[config.mk]
export PLATFORM = ihp-sg13g2
export DESIGN_NAME = uart_line_editor
export DESIGN_NICKNAME = d
export VERILOG_FILES = /design/src/rtl/uart_line_pkg.sv /design/src/rtl/uart_line_ram.sv /design/src/rtl/uart_line_editor.sv
export SDC_FILE = /design/constraint.sdc
export NUM_CORES = 1
export LEC_CHECK = 0
export ABC_AREA = 1
export BUFFER_PORTS_ARGS = -buffer_cell sg13g2_buf_4
export CORE_AREA = 20 20 326 329
export DETAILED_ROUTE_END_ITERATION = 8
export DIE_AREA = 0 0 346 349
export GPL_ROUTABILITY_DRIVEN = 0
export HOLD_SLACK_MARGIN = 0.02
export PLACE_DENSITY_LB_ADDON = 0.1
export SYNTH_ARGS = -nofsm -noshare
export SYNTH_HDL_FRONTEND = slang
export SYNTH_SLANG_ARGS = --single-unit
[constraint.sdc]
create_clock -name clk -period 1.9 [get_ports clk]
set_input_delay 0.475 -clock clk [delete_from_list [all_inputs] [get_ports clk]]
set_output_delay 0.475 -clock clk [all_outputs]
set_load 0.1 [all_outputs]
[src/rtl/uart_line_pkg.sv]
// Shared constants for the UART line editor: ASCII codes, FSM state encodings
// and a printable-character helper.
package uart_line_pkg;

    localparam int unsigned STATE_W = 3;

    localparam logic [7:0] ASCII_BS  = 8'h08;
    localparam logic [7:0] ASCII_DEL = 8'h7F;
    localparam logic [7:0] ASCII_CR  = 8'h0D;
    localparam logic [7:0] ASCII_LF  = 8'h0A;
    localparam logic [7:0] ASCII_SP  = 8'h20;
    localparam logic [7:0] ASCII_BEL = 8'h07;

    localparam logic [STATE_W-1:0] ST_EDIT  = 3'd0;
    localparam logic [STATE_W-1:0] ST_ECHO1 = 3'd1;
    localparam logic [STATE_W-1:0] ST_BS1   = 3'd2;
    localparam logic [STATE_W-1:0] ST_BS2   = 3'd3;
    localparam logic [STATE_W-1:0] ST_BS3   = 3'd4;
    localparam logic [STATE_W-1:0] ST_CR1   = 3'd5;
    localparam logic [STATE_W-1:0] ST_CR2   = 3'd6;
    localparam logic [STATE_W-1:0] ST_DONE  = 3'd7;

    function automatic logic is_printable(input logic [7:0] b);
        return (b >= 8'h20) && (b <= 8'h7E);
    endfunction

endpackage

[src/rtl/uart_line_ram.sv]
// Line buffer storage: one write port and one registered read port.
module uart_line_ram #(
    parameter int unsigned DEPTH = 64,
    parameter int unsigned AW    = $clog2(DEPTH)
) (
    input  logic          clk,
    input  logic          rst,
    input  logic          we,
    input  logic [AW-1:0] waddr,
    input  logic [7:0]    wdata,
    input  logic [AW-1:0] raddr,
    output logic [7:0]    rdata
);

    logic [7:0] mem [DEPTH];

    always_ff @(posedge clk) begin
        if (we) begin
            mem[waddr] <= wdata;
        end
    end

    // Read register resets so the read port starts at a known value.
    always_ff @(posedge clk) begin
        if (rst) begin
            rdata <= 8'h00;
        end else begin
            rdata <= mem[raddr];
        end
    end

endmodule

[src/rtl/uart_line_editor.sv]
// UART line editor: edge-detects received bytes, echoes with backspace handling,
// assembles a line and hands it to a consumer with a done/ack handshake.
module uart_line_editor
    import uart_line_pkg::*;
#(
    parameter int unsigned LINE_LEN = 64,
    parameter int unsigned ECHO     = 1
) (
    input  logic                        clk,
    input  logic                        rst,
    input  logic [7:0]                  rx_byte,
    input  logic                        rx_valid,
    output logic [7:0]                  echo_data,
    output logic                        echo_valid,
    input  logic                        echo_ready,
    input  logic [$clog2(LINE_LEN)-1:0] line_addr,
    output logic [7:0]                  line_data,
    output logic [$clog2(LINE_LEN):0]   line_len,
    output logic                        line_done,
    input  logic                        line_ack,
    output logic                        dropped
);

    localparam int unsigned AW = $clog2(LINE_LEN);
    localparam int unsigned LW = AW + 1;
    localparam logic [LW-1:0] LEN_MAX = LW'(LINE_LEN);

    logic [STATE_W-1:0] state, state_d;
    logic [LW-1:0]      len_d;
    logic [7:0]         echo_data_d;
    logic               echo_valid_d, done_d, dropped_d;
    logic               rx_q, rx_rise, hs, we;

    assign rx_rise = rx_valid && !rx_q;
    assign hs      = echo_valid && echo_ready;

    always_ff @(posedge clk) begin
        if (rst) begin
            state      <= ST_EDIT;
            rx_q       <= 1'b1;
            line_len   <= '0;
            echo_data  <= 8'h00;
            echo_valid <= 1'b0;
            line_done  <= 1'b0;
            dropped    <= 1'b0;
        end else begin
            state      <= state_d;
            rx_q       <= rx_valid;
            line_len   <= len_d;
            echo_data  <= echo_data_d;
            echo_valid <= echo_valid_d;
            line_done  <= done_d;
            dropped    <= dropped_d;
        end
    end

    always_comb begin
        state_d      = state;
        len_d        = line_len;
        echo_data_d  = echo_data;
        echo_valid_d = echo_valid;
        done_d       = line_done;
        dropped_d    = dropped;
        we           = 1'b0;

        // Any edge outside EDIT is lost; a line_ack in DONE below overrides this.
        if (rx_rise && (state != ST_EDIT)) begin
            dropped_d = 1'b1;
        end

        case (state)
            ST_EDIT: begin
                if (rx_rise) begin
                    if (is_printable(rx_byte)) begin
                        if (line_len < LEN_MAX) begin
                            we    = 1'b1;
                            len_d = line_len + LW'(1);
                        end else begin
                            dropped_d = 1'b1;
                        end
                        if (ECHO != 0) begin
                            echo_valid_d = 1'b1;
                            echo_data_d  = (line_len < LEN_MAX) ? rx_byte : ASCII_BEL;
                            state_d      = ST_ECHO1;
                        end
                    end else if ((rx_byte == ASCII_BS) || (rx_byte == ASCII_DEL)) begin
                        if (line_len != '0) begin
                            len_d = line_len - LW'(1);
                            if (ECHO != 0) begin
                                echo_valid_d = 1'b1;
                                echo_data_d  = ASCII_BS;
                                state_d      = ST_BS1;
                            end
                        end
                    end else if (rx_byte == ASCII_CR) begin
                        if (ECHO != 0) begin
                            echo_valid_d = 1'b1;
                            echo_data_d  = ASCII_CR;
                            state_d      = ST_CR1;
                        end else begin
                            done_d  = 1'b1;
                            state_d = ST_DONE;
                        end
                    end
                end
            end
            ST_ECHO1, ST_BS3: begin
                if (hs) begin
                    echo_valid_d = 1'b0;
                    state_d      = ST_EDIT;
                end
            end
            ST_BS1: begin
                if (hs) begin
                    echo_data_d = ASCII_SP;
                    state_d     = ST_BS2;
                end
            end
            ST_BS2: begin
                if (hs) begin
                    echo_data_d = ASCII_BS;
                    state_d     = ST_BS3;
                end
            end
            ST_CR1: begin
                if (hs) begin
                    echo_data_d = ASCII_LF;
                    state_d     = ST_CR2;
                end
            end
            ST_CR2: begin
                if (hs) begin
                    echo_valid_d = 1'b0;
                    done_d       = 1'b1;
                    state_d      = ST_DONE;
                end
            end
            ST_DONE: begin
                if (line_ack) begin
                    done_d    = 1'b0;
                    len_d     = '0;
                    dropped_d = 1'b0;
                    state_d   = ST_EDIT;
                end
            end
            default: state_d = ST_EDIT;
        endcase
    end

    uart_line_ram #(
        .DEPTH(LINE_LEN),
        .AW   (AW)
    ) u_ram (
        .clk  (clk),
        .rst  (rst),
        .we   (we),
        .waddr(line_len[AW-1:0]),
        .wdata(rx_byte),
        .raddr(line_addr),
        .rdata(line_data)
    );

endmodule

* Yosys cells after proc, flatten, opt, wreduce, memory -nomap -nowiden
Memory sizes are Yosys's and may differ from the RTL's. A register that Yosys moved wholly into a read port is not among the register bits.
Index checks and enable logic that the tools add are counted.
** Storage, ports and cells
- Bits of input ports :: 19
- Flip-flop bits (word level) :: 22
- Word-level logic and storage cells :: 107
- RAM bits :: 512
- Memories :: 1
** Cells by class
- Equal/unequal tests :: 23
- Add/sub/neg operators :: 2
- Reduce and logical (&&, ||, !) cells :: 20
- Muxes and demuxes :: 51
- $lt $le $gt $ge :: 3
** Memories
- u_ram.mem :: words 64, width 8, read ports 1, clocked after memory_dff 1, wr ports 1, RTL line uart_line_ram.sv:15 : logic [7:0] mem [DEPTH];
** Operators with widths (number)
- 8-bit two-way mux :: 9
- 7-bit two-way mux :: 6
- 3-bit two-way mux :: 11
- 8-bit case mux with 4 select lines :: 1
- 3-bit case mux with 7 select lines :: 1
- 1-bit two-way mux :: 19
- 8-bit by 4-bit == test with 1-bit output, second input constant :: 2
- 2-bit != test, second input constant :: 7
- 7-bit case mux with 2 select lines :: 1
- 3-bit == test, second input constant :: 4
- 3-bit != test, second input constant :: 3
- 9-bit AND reduction :: 1
- 8-bit by 7-bit == test with 1-bit output, second input constant :: 1
- 8-bit by 6-bit greater-or-equal comparator with 1-bit output, second input constant :: 1
- 8-bit by 7-bit less-or-equal comparator with 1-bit output, second input constant :: 1
- 4-bit != test, second input constant :: 2
- 7-bit by 1-bit adder with 7-bit output, second input constant :: 1
- 7-bit < comparator, second input constant :: 1
- 7-bit AND reduction :: 1
- 7-bit nonzero test :: 1
- 7-bit by 1-bit subtractor with 7-bit output, second input constant :: 1
- 3-bit by 2-bit == test with 1-bit output, second input constant :: 2
- 1-bit case mux with 2 select lines :: 3
- 6-bit AND reduction :: 1
- 13 further kinds :: 18

* Logic depth before layout (Yosys ltp)
- Depth after elaboration :: 8
- Depth in mapped cells :: 16
- Mapped depth without buffers :: 13

* Modules after synthesis
From an unflattened synthesis, not the netlist that was laid out.
** Unflattened totals
- Cell total of the unflattened synthesis :: 3305
- Area, all modules :: 51418.2 um2
** Modules (own cells, without submodules)
- uart_line_ram :: area an instance 48705.8 um2, instances 1, cells each 3086
- uart_line_editor :: area an instance 2712.5 um2, instances 1, cells each 219

* Worst setup path before layout
OpenSTA, ideal clock, no wires.
- Kind :: input port to flip-flop
- From :: input rx_byte[6]
- To :: memory u_ram.mem[22][6]
- Data required time :: 1774 ps
- Setup time :: 126 ps
- Path slack :: 147 ps
- Cell stages on the path :: 15
- Data arrival time :: 1627 ps
- Cell sequence :: buf_16 -> inv_16 -> a21oi_2 -> nand2_2 -> buf_8 -> nor2_2 -> inv_4 -> nor4_2 -> nand2_2 -> buf_8 -> nor2_1 -> buf_8 -> buf_16 -> nand2_1 -> o21ai_1
** On the way
- Word-level cells in the longest chain between the ends :: 7
- Elaborated cells on any way between the ends :: 8
- Those cells by class :: 2 x order compare; 5 x mux; 1 x reduce/logical
** Ends and longest elaborated chain
- start: declaration :: RTL line uart_line_editor.sv:11 : input logic [7:0] rx_byte,
- 8-bit by 6-bit greater-or-equal comparator with 1-bit output or 8-bit by 7-bit less-or-equal comparator with 1-bit output (tied branches) :: RTL line uart_line_pkg.sv:24 : return (b >= 8'h20) && (b <= 8'h7E);
- 1-bit logical AND :: RTL line uart_line_pkg.sv:24
- 1-bit two-way mux :: RTL line uart_line_editor.sv:74 : if (is_printable(rx_byte)) begin
- 1-bit two-way mux :: RTL line uart_line_editor.sv:73 : if (rx_rise) begin
- 1-bit two-way mux :: RTL line uart_line_editor.sv:71 : case (state)
- 1-bit two-way mux :: RTL line uart_line_ram.sv:18 : if (we) begin
- 1-bit two-way mux (not written as such) :: RTL line uart_line_ram.sv:19 : mem[waddr] <= wdata;
- end: declaration :: RTL line uart_line_ram.sv:15
Parallel ways exist; a longest one is shown, timed or not.

* Worst setup path after layout
- From :: register state[0]
- To :: memory u_ram.mem[33][6]
** On the way
- Word-level cells in the longest chain between the ends :: 4
** Ends and longest elaborated chain
- start: declaration :: RTL line uart_line_editor.sv:28 : logic [STATE_W-1:0] state, state_d;
- start signal: assignment :: RTL line uart_line_editor.sv:47 : state <= state_d;
- 3-bit zero test :: RTL line uart_line_editor.sv:71
- 1-bit two-way mux :: RTL line uart_line_editor.sv:71
- 1-bit two-way mux :: RTL line uart_line_ram.sv:18
- 1-bit two-way mux (not written as such) :: RTL line uart_line_ram.sv:19
No other way between the ends.

==> metrics.txt <==
status complete, but fails checks; violated checks fanout limit; top cells by count, synth a21oi_1, dfrbpq_1, o21ai_1, nor2_1, nand2_1; CTS tree done; vias per inst 5.81; required time worst endpoint 2.10 ns; largest net degree at the start of global routing 17; Seq pwr share 52.6%; Post-synth top flop dfrbpq_1; CP cell instances nor2_2, inv_4, nor2_2, inv_4, nor4_2, buf_8, nand2_2, nor2_1, buf_2, nand2_1, o21ai_1; Post-Place Worst Slack -0.191 ns; placed cell area 55200 sq um; Global Route Usage Sum 11.9%; Area growth syn-to-layout 17.0%; post-route cell area 59600 sq um; Crit Path Max Fanout 8; Pre-antenna DRT Iters 5; combinational group share of total power 10.3%; global route overflow 0; Initial Utilization 54.5%; post-synth top area cell dfrbpq_1; Clock Skews 0.0147 ns; final worst slack 0.112 ns; VDD IR max 15200 uV; mux cell area share after synthesis 0%; XOR/XNOR share of the synthesized area 0.199%; Core Area 93600 sq um; clk slew on worst S/H paths 0.02 ns; post-synth top area share 52.0%; dpl hpwl 85.3 mm; share of cells above drive strength 1 10.1%; post-layout min period 1.79 ns; Final Util 63.7%; die width 346 microns; total of max-cap violations 0; WP data arrival 1.99 ns; synth unique cells 34; CP peak stage delay 0.23 ns; Synth area leaders dfrbpq_1, a21oi_1, o21ai_1; setup bufs post-CTS 0; count leader, synth a21oi_1; # diodes 0; clock network power share 37.1%; vias after detailed routing 23233; Compound-Gate Fraction of Synth Area 17.9%; R2R depth 11; Layout Nets 4005; pwr/cell area 500 nW/um^2; Worst Path Class, Setup reg -> reg; leakage power 2490 nW; DRC Markers 0; Top delay family on crit path simple AND/OR/NAND/NOR gates; Tapcells 0; initial antenna violation count 0; Mapped Area 51000 sq um; Clock Latency Late Sink 0.34 ns; crit end category flip-flop; TritonCTS buffer count 85; Worst path slowest cell dfrbpq_1; Setup TNS 0 ns; fmax 559 MHz; Internal Power 23.9 mW; Critical Path Stages 11; Initial DRC Count 1201; sequential share of the synthesized area 52.0%; post-synthesis simple-gate area fraction 15.9%; Die ar. 121000 sq um; Startpoint Class flip-flop; final setup fails 0; worst min path class reg -> reg; max-fanout violation count 1; final period utilization 94.1%; top-level I/O count 45; final wirelength 111 mm; number of global-route vias before repair 23154; DRT antenna net count 0; Clock Path Buffers 3; worst-margin pin slew 0.490 ns; relative slew slack 80.4%; num rows 81; WHS Path Cells 1; fin. max-slew vios 0; sw power 5.91 mW; endpoints failing hold 0; CTS H-tree depth 4; Gate Count Post-Synth 3132; RSZ-0062 raised after global routing yes; routed len/inst 27.9 microns; Yosys Warn Count 1; clk sink count 541; Root Buffer buf_16; syn avg cell area 16.3 sq um; Fillers 4797; first-pass GRT wire length 167 mm; Synth Register Bits 541; WP buf/inv 4; Buffers on Ports 43; Switching Share 19.8%; Die H 349 microns; largest family of logic cells by synthesized area compound AO/OA/AOI/OAI gates
==> layer usage <==
metal	GRT usage, %	wire, microns
Metal4	0.474	5280
Metal3	19.3	49500
Metal5	0	30
Metal2	29.1	56500
==> repair_timing <==
item,CTS,global route
resized for setup,0,3
hold buffers,0,0
setup endpoints to repair,0,10
==> cell type report <==
| type | instances | area (sq um) | area share (%) |
|---|---|---|---|
| inverters | 267 | 1520 | 2.55 |
| multi-input cells | 2005 | 17300 | 29.1 |
| clock buffers | 98 | 4420 | 7.42 |
| flip-flops and latches | 541 | 26500 | 44.4 |
| repair buffers | 544 | 5910 | 9.90 |
| tie cells | 542 | 3930 | 6.60 |
==> kinds of logic after synthesis <==
| group | Yosys count |
|---|---|
| other | 2 |
| XOR/XNOR | 7 |
| flip-flops | 541 |
| buffers and inverters | 584 |
| AND/OR/NAND/NOR | 1007 |
| AO/OA/AOI/OAI | 991 |
==> cell usage in the layout, fill, tap and decap left out, drive strengths merged, types with 18 or more instances in the layout <==
cell type / n
a21o: 18
nand3b: 19
a21oi: 547
o21ai: 410
nor2b: 39
nor2: 419
buf: 642
nand2: 291
nor3: 43
nand2b: 20
dfrbpq: 541
tiehi: 541
nand3: 167
inv: 267
==> sequential cells by signal, summed over array words and instances (netlist names) <==
| signal | flops |
|---|---|
| u_ram.rdata | 8 |
| echo_valid | 1 |
| u_ram.mem | 512 |
| rx_q | 1 |
| dropped | 1 |
| line_len | 7 |
| echo_data | 7 |
| state | 3 |
| line_done | 1 |
==> power groups by stage <==
stage	logic, mW	registers, mW	clock network, mW
6_report	3.08	15.7	11.0
5_1_grt	3.37	15.7	11.5
4_1_cts	3.06	15.7	11.1
3_5_place_dp	3.04	15.8	0
3_3_place_gp	2.99	15.8	0
2_1_floorplan	1.69	16.0	0
==> per-stage QoR <==
step / hold slack (ns) / instances / power (mW)
2_1_floorplan: 0.252 / 3672 / 17.7
3_3_place_gp: 0.263 / 3898 / 18.8
3_5_place_dp: 0.267 / 3899 / 18.8
4_1_cts: 0.243 / 3997 / 29.8
5_1_grt: 0.249 / 3997 / 30.6
6_report: 0.273 / 3997 / 29.8
==> final timing paths <==
check,start,to,slack [ns]
setup / recovery,state[0],u_ram.mem[33][6],0.11
hold / removal,u_ram.mem[34][7],u_ram.mem[34][7],0.27
setup reg to reg,state[0],u_ram.mem[33][6],0.11
hold reg to reg,u_ram.mem[34][7],u_ram.mem[34][7],0.27
No activity file was read; power rests on OpenSTA's default activity.
